### src/rtl/fetch_pkg.sv
// fetch_pkg: shared definitions for the instruction fetch stage.
//   OP_HALT       opcode that stops fetching once accepted by the decoder
//   OP_W          opcode field width; the opcode sits in the instruction MSBs
//   fetch_state_t fetch FSM states
package fetch_pkg;
  localparam int OP_W = 3;
  localparam logic [OP_W-1:0] OP_HALT = 3'b111;

  typedef enum logic [2:0] {
    S_IDLE  = 3'd0,
    S_FETCH = 3'd1,
    S_WAIT  = 3'd2,
    S_ISSUE = 3'd3,
    S_HALT  = 3'd4
  } fetch_state_t;
endpackage

### src/rtl/fetch_prefetch_buf.sv
// fetch_prefetch_buf: one-entry holding buffer for a prefetched instruction.
// Ports:
//   clk, rst_n            clock, async active-low reset
//   load                  capture loadInstr/loadPc, mark full
//   loadInstr, loadPc     instruction word and the address it came from
//   clear                 entry consumed, mark empty
//   full                  entry holds a valid instruction
//   bufInstr, bufPc       stored instruction and address
module fetch_prefetch_buf #(
  parameter int ADDR_W  = 8,
  parameter int INSTR_W = 8
) (
  input  logic               clk,
  input  logic               rst_n,
  input  logic               load,
  input  logic [INSTR_W-1:0] loadInstr,
  input  logic [ADDR_W-1:0]  loadPc,
  input  logic               clear,
  output logic               full,
  output logic [INSTR_W-1:0] bufInstr,
  output logic [ADDR_W-1:0]  bufPc
);
  always_ff @(posedge clk or negedge rst_n) begin
    if (!rst_n) begin
      full     <= 1'b0;
      bufInstr <= '0;
      bufPc    <= '0;
    end else if (load) begin
      full     <= 1'b1;
      bufInstr <= loadInstr;
      bufPc    <= loadPc;
    end else if (clear) begin
      full     <= 1'b0;
    end
  end
endmodule

### src/rtl/instr_fetch_unit.sv
// instr_fetch_unit: fetch stage ahead of the opcode decoder. Reads instructions
// from instruction memory at PC, holds each in IR and offers it to the decoder
// over valid/ready. Fetching stops once a HALT is accepted; start restarts at 0.
// Build option: FETCH_PREFETCH_EN adds a one-deep prefetch (1 instr / 2 cycles).
// Ports:
//   clk, rst_n             clock, async active-low reset
//   start                  begin at PC=0 (honoured in IDLE/HALT only)
//   imem_req, imem_addr    one-cycle read request and its address
//   imem_valid, imem_rdata read response
//   instr_valid            IR offered to decoder
//   instr_ready            decoder accepts IR
//   op_code, instr         IR opcode field / full IR
//   instr_pc               address IR was fetched from
//   halted                 HALT accepted, fetch stopped
module instr_fetch_unit
  import fetch_pkg::*;
#(
  parameter int ADDR_W  = 8,
  parameter int INSTR_W = 8
) (
  input  logic               clk,
  input  logic               rst_n,
  input  logic               start,
  output logic               imem_req,
  output logic [ADDR_W-1:0]  imem_addr,
  input  logic               imem_valid,
  input  logic [INSTR_W-1:0] imem_rdata,
  output logic               instr_valid,
  input  logic               instr_ready,
  output logic [2:0]         op_code,
  output logic [INSTR_W-1:0] instr,
  output logic [ADDR_W-1:0]  instr_pc,
  output logic               halted
);
  fetch_state_t state, nextState;
  logic [ADDR_W-1:0]  pc, irPc;
  logic [INSTR_W-1:0] ir;
  logic opIsHalt, pcClr, pcInc, loadMem;

  assign op_code     = ir[INSTR_W-1 -: OP_W];
  assign opIsHalt    = (op_code == OP_HALT);
  assign instr       = ir;
  assign instr_pc    = irPc;
  assign instr_valid = (state == S_ISSUE);
  assign halted      = (state == S_HALT);
  assign imem_addr   = imem_req ? pc : '0;

`ifdef FETCH_PREFETCH_EN
  logic pfPending, pfReq, pfHit, bufFull, loadBuf;
  logic [INSTR_W-1:0] bufInstr;
  logic [ADDR_W-1:0]  bufPc;

  // pc already points past IR, so the next word is requested while IR waits.
  // A HALT in IR suppresses the request so nothing past HALT is ever read.
  assign pfReq = instr_valid && !opIsHalt && !pfPending && !bufFull;
  assign pfHit = instr_valid && pfPending && imem_valid;

  // Outstanding prefetch; if the handshake leaves ISSUE first, WAIT collects it.
  always_ff @(posedge clk or negedge rst_n) begin
    if (!rst_n)
      pfPending <= 1'b0;
    else if (pfReq)
      pfPending <= 1'b1;
    else if (imem_valid && (state == S_WAIT || state == S_ISSUE))
      pfPending <= 1'b0;
  end

  // Data landing together with the handshake bypasses the buffer into IR.
  fetch_prefetch_buf #(.ADDR_W(ADDR_W), .INSTR_W(INSTR_W)) uBuf (
    .clk       (clk),
    .rst_n     (rst_n),
    .load      (pfHit && !instr_ready),
    .loadInstr (imem_rdata),
    .loadPc    (pc),
    .clear     (loadBuf),
    .full      (bufFull),
    .bufInstr  (bufInstr),
    .bufPc     (bufPc)
  );
`endif

  always_comb begin
    nextState = state;
    imem_req  = 1'b0;
    pcClr     = 1'b0;
    pcInc     = 1'b0;
    loadMem   = 1'b0;
`ifdef FETCH_PREFETCH_EN
    loadBuf   = 1'b0;
`endif
    case (state)
      S_IDLE, S_HALT: begin
        if (start) begin
          pcClr     = 1'b1;
          nextState = S_FETCH;
        end
      end
      S_FETCH: begin
        imem_req  = 1'b1;
        nextState = S_WAIT;
      end
      S_WAIT: begin
        if (imem_valid) begin
          loadMem   = 1'b1;
          pcInc     = 1'b1;
          nextState = S_ISSUE;
        end
      end
      S_ISSUE: begin
`ifdef FETCH_PREFETCH_EN
        imem_req = pfReq;
        pcInc    = pfHit;
        if (instr_ready) begin
          if (opIsHalt)     nextState = S_HALT;
          else if (bufFull) loadBuf   = 1'b1;
          else if (pfHit)   loadMem   = 1'b1;
          else              nextState = S_WAIT;
        end
`else
        if (instr_ready)
          nextState = opIsHalt ? S_HALT : S_FETCH;
`endif
      end
      default: nextState = S_IDLE;
    endcase
  end

  always_ff @(posedge clk or negedge rst_n) begin
    if (!rst_n) state <= S_IDLE;
    else        state <= nextState;
  end

  // pc wraps naturally at 2**ADDR_W.
  always_ff @(posedge clk or negedge rst_n) begin
    if (!rst_n)     pc <= '0;
    else if (pcClr) pc <= '0;
    else if (pcInc) pc <= pc + ADDR_W'(1);
  end

  always_ff @(posedge clk or negedge rst_n) begin
    if (!rst_n) begin
      ir   <= '0;
      irPc <= '0;
    end else if (loadMem) begin
      ir   <= imem_rdata;
      irPc <= pc;
    end
`ifdef FETCH_PREFETCH_EN
    else if (loadBuf) begin
      ir   <= bufInstr;
      irPc <= bufPc;
    end
`endif
  end
endmodule
### config.mk
export PLATFORM = ihp-sg13g2
export DESIGN_NAME = instr_fetch_unit
export DESIGN_NICKNAME = d
export VERILOG_FILES = /design/src/rtl/fetch_pkg.sv /design/src/rtl/fetch_prefetch_buf.sv /design/src/rtl/instr_fetch_unit.sv
export SDC_FILE = /design/constraint.sdc
export NUM_CORES = 1
export LEC_CHECK = 0
export ABC_CLOCK_PERIOD_IN_PS = 1300
export BUFFER_PORTS_ARGS = -buffer_cell sg13g2_buf_2
export CAP_MARGIN = 0
export CORE_MARGIN = 17
export CORE_UTILIZATION = 51
export DETAILED_ROUTE_END_ITERATION = 8
export GPL_TIMING_DRIVEN = 0
export HOLD_SLACK_MARGIN = 0.05
export PLACE_DENSITY = 0.91
export REMOVE_ABC_BUFFERS = 1
export SYNTH_ARGS = -nofsm -noshare
export SYNTH_HDL_FRONTEND = slang
export SYNTH_SLANG_ARGS = --single-unit
### constraint.sdc
create_clock -name clk -period 1.3 [get_ports clk]
set_clock_uncertainty 0.15 [all_clocks]
set_input_delay 0.26 -clock clk [delete_from_list [all_inputs] [get_ports clk]]
set_output_delay 0.26 -clock clk [all_outputs]
set_load 0.05 [all_outputs]
## Word level (Yosys, flattened, before mapping)

Cells that the tools add are included.

- Register bits: 27
- Bits of input ports: 13
- Output and inout port bits: 30
- Word-level logic and storage cells: 30

- Add/subtract/negate cells: 1
- Equal/unequal tests: 8
- Muxes and demuxes: 13
- Reductions and logical operators: 4

Operator list:

| kind | count |
|---|---|
| two-way mux 8 bit | 3 |
| two-way mux 3 bit | 4 |
| one-hot mux 3 bit (4 select lines) | 1 |
| adder 8 x 1 -> 8 bit (second input constant) | 1 |
| equality test 3 x 2 -> 1 bit (second input constant) | 2 |
| equality test 3 bit (second input constant) | 2 |
| two-way mux 1 bit | 5 |
| inequality test 2 bit (second input constant) | 2 |
| equality test 3 x 1 -> 1 bit (second input constant) | 1 |
| logical NOT 3 bit | 1 |
| AND reduction 3 bit | 1 |
| inequality test 2 x 1 -> 1 bit (second input constant) | 1 |
| nonzero test 2 bit | 1 |
| OR reduction 2 bit | 1 |

## Depth between registers and ports, before layout

Gate-level depths: netlist of run 1.

- Depth in word-level cells: 4
- Depth in mapped cells: 5
- Mapped depth without buffers: 4

## Least setup slack after synthesis of run 1

OpenSTA, ideal clock, no wires.

- Path type: register to output
- From: register state[0]
- To: output imem_addr[0]
- Arrival: 1020 ps
- Required time: 890 ps
- Setup slack: -130 ps
- Cell stages (with the launch flop): 5
- Buffers on the path: 1
- Cells stage by stage: dfrbpq_1 > buf_2 > nor2b_1 > nor2b_2 > and2_1

- Longest elaborated chain between the ends: 3

Ends and longest elaborated chain:

| element | RTL line | RTL |
|---|---|---|
| start: declaration | instr_fetch_unit.sv:35 | `fetch_state_t state, nextState;` |
| start signal: assignment | instr_fetch_unit.sv:130 | `else state <= nextState;` |
| equality test 3 x 1 -> 1 bit | instr_fetch_unit.sv:91 | `case (state)` |
| two-way mux 1 bit | instr_fetch_unit.sv:91 |  |
| net imem_req | instr_fetch_unit.sv:24 | `output logic imem_req,` |
| two-way mux 8 bit | instr_fetch_unit.sv:46 | `assign imem_addr = imem_req ? pc : '0;` |
| end: declaration | instr_fetch_unit.sv:25 | `output logic [ADDR_W-1:0] imem_addr,` |

The timed path passes the listed nets, and every way through them passes these cells.

## Worst setup path in the final report of run 1

- From: register state[0]
- To: output imem_addr[7]

- Longest elaborated chain between the ends: 3

Ends and longest elaborated chain:

| element | RTL line |
|---|---|
| equality test 3 x 1 -> 1 bit | instr_fetch_unit.sv:91 |
| two-way mux 1 bit | instr_fetch_unit.sv:91 |
| two-way mux 8 bit | instr_fetch_unit.sv:46 |

No other way between the ends.

==> results.yml, run 1 <==
status:
  status: "finished with violations"
  violations: "setup timing"
synthesis:
  seq_area_frac_synth_pct: 59.2
  synth.top_cell.area_share_pct: 59.2
  synthDistinctLibCells: 25
  netlist_area_mm2: 0.00223
  synth_common_cells: "dfrbpq_1, and2_1, mux2_1, nor2_1, xnor2_1"
  synth_area_leaders: "dfrbpq_1, mux2_1, mux2_2"
  ys_ff_latch: 27
  synth_ff_type: "dfrbpq_1"
  yosysTopAreaCell: "dfrbpq_1"
  avgSynthCellArea_um2: 21.3
  netlist_instances: 105
  yosysWarnings: 1
  synth_most_common_cell: "dfrbpq_1"
setup_path:
  rr_endpoint: "instr[2]"
  cp_max_fo: 3
  rrSetupSlack_ps: 50
  crit_end: "imem_addr[7]"
  startpoint: "state[0]"
  r2r-start: "state[2]"
  endpoint_kind: "output port"
  required_ps: 890
  worst-r2r-cell-count: 6
  arrival_ps: 990
  critPathKind: "flip-flop to output port"
  startpoint_type: "flip-flop"
worst_hold_path:
  whs_path_depth: 2
  hold_start: "imem_rdata[6]"
  hp-class: "input pin to flip-flop"
sta:
  tns_ps: -758
  setup_viol: 10
  slew_headroom_pct: 90.2
  fmax_mhz: 715
  tightestPinTransition_ps: 246
  rsz0062_at_grt: "true"
  layout_min_cycle_time_ps: 1400
  hold_viol: 0
  worst_slack_ps: -98.7
  drv_fanout: 0
  fin_crit_sh_pct: 108
  final_max_slew_viol_count: 0
  worst_hold_slack_ps: 87.4
grt:
  grt_pass1_vias: 929
  grt_max_degree: 9
  grt_usage_pct: 6.66
  overflow: 0
  antenna_found_initial: 0
  grt_first_pass_wirelength_um: 6830
routing:
  drc: 0
  ant_nets: 0
  drt_iter0_markers: 46
  dr.pass1.iters: 4
  avgRoutedWirePerCell_um: 27.4
  wirelength_um: 4580
  num_vias: 988
  via_per_inst: 5.92
die:
  taps: 0
  die_w_um: 100
  io_pins: 43
  start_util_pct: 52.9
  core.rowCount: 17
  core_area_mm2: 0.00423
  fp.dieH_um: 100
  dieArea_mm2: 0.0100
cells_and_area:
  drive_gt1_share_pct: 41.3
  nFillCells: 180
  layout.nets: 181
  area_growth_pct: 32.6
  antenna_cells: 0
power:
  power_density_mw_per_mm2: 1070
  vdd_drop_max_mv: 8.86
  cellLeakagePower_nw: 106
cts:
  clock_path_buffers: 2
  clock_latency_ps: 210
  clkTransAtPathRegs_ps: 70
  ctsRootBufferMaster: "buf_2"
  htreeDepth: 2
  cts_tree: "done"
  cts_sinks: 27
  cts_buffers: 5
placement:
  place_congestion: 0.499
  hpwl_um: 3280
  numPortBuffers: 42
job:
  cap_violations: 0
-- how the worst min path moves through the flow --
| stage | end | slack (ps) |
|---|---|---|
| finish | instr[6] | 90 |
| global route | instr[7] | 60 |
| CTS | instr[5] | 80 |
| detailed placement | state[1] | 140 |
| global placement | state[1] | 120 |
| floorplan | state[1] | 110 |
-- stage by stage --
stage	setup WS (ps)	power [mW]	util, %	std cells	area [µm²]
after floorplan	-116	2.40	-	98	2160
after global placement	-379	2.69	60.1	140	2540
after detailed placement	-465	2.76	61.8	150	2610
after CTS	-147	3.19	69.5	163	2940
after global routing	-160	3.32	70.1	167	2960
final	-98.7	3.18	70.1	167	2960
-- placed cells by master (no fill, tap or decap), drive strengths merged --
| cell | synthesis | routed |
|---|---|---|
| a21oi | 1 | 1 |
| nand3b | 1 | 1 |
| mux2 | 16 | 16 |
| nand2b | 2 | 2 |
| nand3 | 1 | 1 |
| nand2 | 3 | 3 |
| xnor2 | 8 | 8 |
| nor3 | 4 | 4 |
| nand4 | 2 | 2 |
| o21ai | 1 | 1 |
| dfrbpq | 27 | 27 |
| nor4 | 4 | 4 |
| nor2 | 10 | 10 |
| buf | 7 | 68 |
| and3 | 1 | 1 |
| nor2b | 2 | 2 |
| and2 | 10 | 10 |
| inv | 4 | 5 |
| a21o | 1 | 1 |
-- critical path, cell delays in order (launching register included) --
cell and delay [ps]:
dfrbpq_2 210, nor2b_2 110, nor2b_2 150, buf_2 110
and2_2 120, buf_8 90
-- state kept, by name, indices dropped and copies added (netlist names) --
name	cells
state	3
instr_pc	8
pc	8
instr	8
-- layer usage --
metal / part of all wire [%] / wire, µm / track usage [%]
Metal5: 0 / 0 / 0
Metal4: 4.8 / 220 / 0
Metal3: 37 / 1710 / 8.30
Metal2: 58 / 2650 / 19.8
-- cells by family after synthesis --
kind of cell | Yosys count | share of synthesized area, %
compound gates | 3 | 1.38
xor+xnor | 8 | 5.20
buf+inv | 11 | 4.39
flops | 27 | 59.2
mux | 16 | 13.5
simple gates | 40 | 16.3
-- final cells by class --
| class | instances | area (µm²) | area share [%] |
|---|---|---|---|
| clock buffer | 5 | 45.4 | 1.53 |
| clock inverter | 1 | 5.44 | 0.184 |
| inverter | 4 | 23.6 | 0.797 |
| sequential | 27 | 1330 | 44.9 |
| timing repair buffer | 63 | 737 | 24.9 |
| multi-input combinational | 67 | 822 | 27.8 |
-- power breakdown --
group / switching (mW) / internal (mW)
Combinational: 0.761 / 0.569
Clock: 0.160 / 0.0797
Sequential: 0.135 / 1.48
Total: 1.06 / 2.12
-- what timing repair did --
action / 4_1_cts / 5_1_grt
gates resized for setup: 38 / 4
endpoints found under the setup margin: 26 / 18
hold buffers: 0 / 0
setup buffers: 7 / 5
pin swaps: 1 / 0
Note: power is estimated with default switching activity, not from simulation.
==> run 2: changes to the inputs <==
ABC_CLOCK_PERIOD_IN_PS = 1400   (was 1300)
clock period = 1.4 ns   (was 1.3 ns; I/O delays follow)
==> run 2 against run 1 <==
  * The run still ends with setup timing unresolved
  * Clock power is 8% lower
  * First-iteration DRC count rose by 57%
  * Sequential power shrank 7%
  * Sequential share of layout area up 1.2 points
  * Non-clock buffer count fell by 6
  * Worst hold slack gained 26 ps
  * Global-route usage is 0.22 points lower
  * Die area unchanged
  * Via count shrank 0.40%
  * Critical path depth unchanged
  * Combinational power shrank 14%
  * Design area decreased by 2.8%
  * Critical path type unchanged
  * Critical endpoint is now imem_addr[3]
==> results.yml, run 2 (synthesis gave the netlist of run 1 again) <==
setup_path:
  arrival_ps: 980
  rr_endpoint: "instr[4]"
  crit_chain: "nor2b_2 -> nor2b_2 -> buf_8 -> and2_1 -> buf_8"
  slowest_stage: "dfrbpq_2"
  endpoint_kind: "output port"
  rrSetupSlack_ps: 80
  r2r-start: "state[2]"
  critPathKind: "flip-flop to output port"
  startpoint_type: "flip-flop"
  required_ps: 970
  cp_max_fo: 8
  startpoint: "state[0]"
  worst-r2r-cell-count: 6
  crit_end: "imem_addr[3]"
  max_stage_delay_ps: 210
grt:
  grt_max_degree: 9
  grt_first_pass_wirelength_um: 6630
  overflow: 0
  grt_usage_pct: 6.44
  antenna_found_initial: 0
  grt_pass1_vias: 921
sta:
  rsz0062_at_grt: "true"
  setup_viol: 4
  slew_headroom_pct: 90.9
  fmax_mhz: 708
  tightestPinTransition_ps: 229
  hold_viol: 0
  drv_fanout: 0
  worst_slack_ps: -13.0
  tns_ps: -22.8
  fin_crit_sh_pct: 101
  layout_min_cycle_time_ps: 1410
  final_max_slew_viol_count: 0
cts:
  clock_path_buffers: 2
  ctsRootBufferMaster: "buf_2"
  cts_hold_buffers: 0
  cts_sinks: 27
  cts_tree: "done"
  htreeDepth: 2
  clkTransAtPathRegs_ps: 70
  cts_buffers: 5
  clock_latency_ps: 200
placement:
  numPortBuffers: 42
  hpwl_um: 3280
  place_congestion: 0.499
die:
  io_pins: 43
  taps: 0
  die_w_um: 100
  start_util_pct: 52.9
  core.rowCount: 17
  dieArea_mm2: 0.0100
  core_area_mm2: 0.00423
  fp.dieH_um: 100
routing:
  via_per_inst: 6.11
  drt_iter0_markers: 72
  num_vias: 984
  avgRoutedWirePerCell_um: 27.2
  drc: 0
  dr.pass1.iters: 4
  wirelength_um: 4380
  ant_nets: 0
power:
  power_density_mw_per_mm2: 997
  power_mw: 2.87
  vdd_drop_max_mv: 12.8
  cellLeakagePower_nw: 108
status:
  status: "finished with violations"
  violations: "setup timing"
cells_and_area:
  layout.nets: 175
  area_growth_pct: 28.9
  drive_gt1_share_pct: 40.4
  final_common_cell: "buf_2"
  antenna_cells: 0
  most-common-layout-cells: "buf_2, dfrbpq_1, mux2_1, buf_8, buf_1"
worst_hold_path:
  hp-class: "input pin to flip-flop"
job:
  cap_violations: 0
[run 2: report_power, final]
| part | internal (mW) | total (mW) | switching, mW |
|---|---|---|---|
| Combinational | 0.470 | 1.15 | 0.682 |
| Sequential | 1.37 | 1.50 | 0.129 |
| Clock | 0.0741 | 0.222 | 0.148 |
| Total | 1.91 | 2.87 | 0.958 |
[run 2: critical path, delay by kind of cell, from the launching register on]
family,cells,cell delay (ps)
buffers and inverters,2,210
and+or+nand+nor,3,370
DFF,1,210
[run 2: how the worst min path moves through the flow]
stage                             start  depth (start not counted)       end
after global placement         state[2]                          1  state[1]
after detailed placement       state[2]                          1  state[1]
after CTS                 imem_rdata[5]                          2  instr[5]
after global routing      imem_rdata[7]                          2  instr[7]
final                     imem_rdata[6]                          2  instr[6]
after floorplan                state[2]                          1  state[1]
[run 2: through the flow]
stage	instances	area [µm²]	util, %	hold WS [ps]	setup slack (ps)
after floorplan	98	2160	-	107	-35.6
after global placement	140	2540	60.1	119	-299
after detailed placement	150	2610	61.8	139	-385
after CTS	159	2860	67.7	99.0	-68.3
after global routing	161	2880	68.1	81.0	-72.4
final	161	2880	68.1	114	-13.0
[run 2: cell type report]
type / count / area, µm²
Timing Repair Buffer: 57 / 660
Inverter: 4 / 21.8
Clock inverter: 1 / 5.44
Clock buffer: 5 / 45.4
Multi-Input combinational cell: 67 / 820
Fill cell: 194 / 1350
Sequential cell: 27 / 1330
[run 2: what timing repair did]
item / in CTS / in global routing
setup endpoints to repair: 26 / 19
gates cloned: 0 / 0
setup buffers: 3 / 3
resized for setup: 31 / 4
[run 2: per-layer routing]
metal / track usage (%) / up-vias / wire [µm]
Metal1: - / 483 / -
Metal2: 18.2 / 452 / 2480
Metal3: 8.79 / 47 / 1670
Metal4: 0 / 2 / 227
Metal5: 0 / - / 0
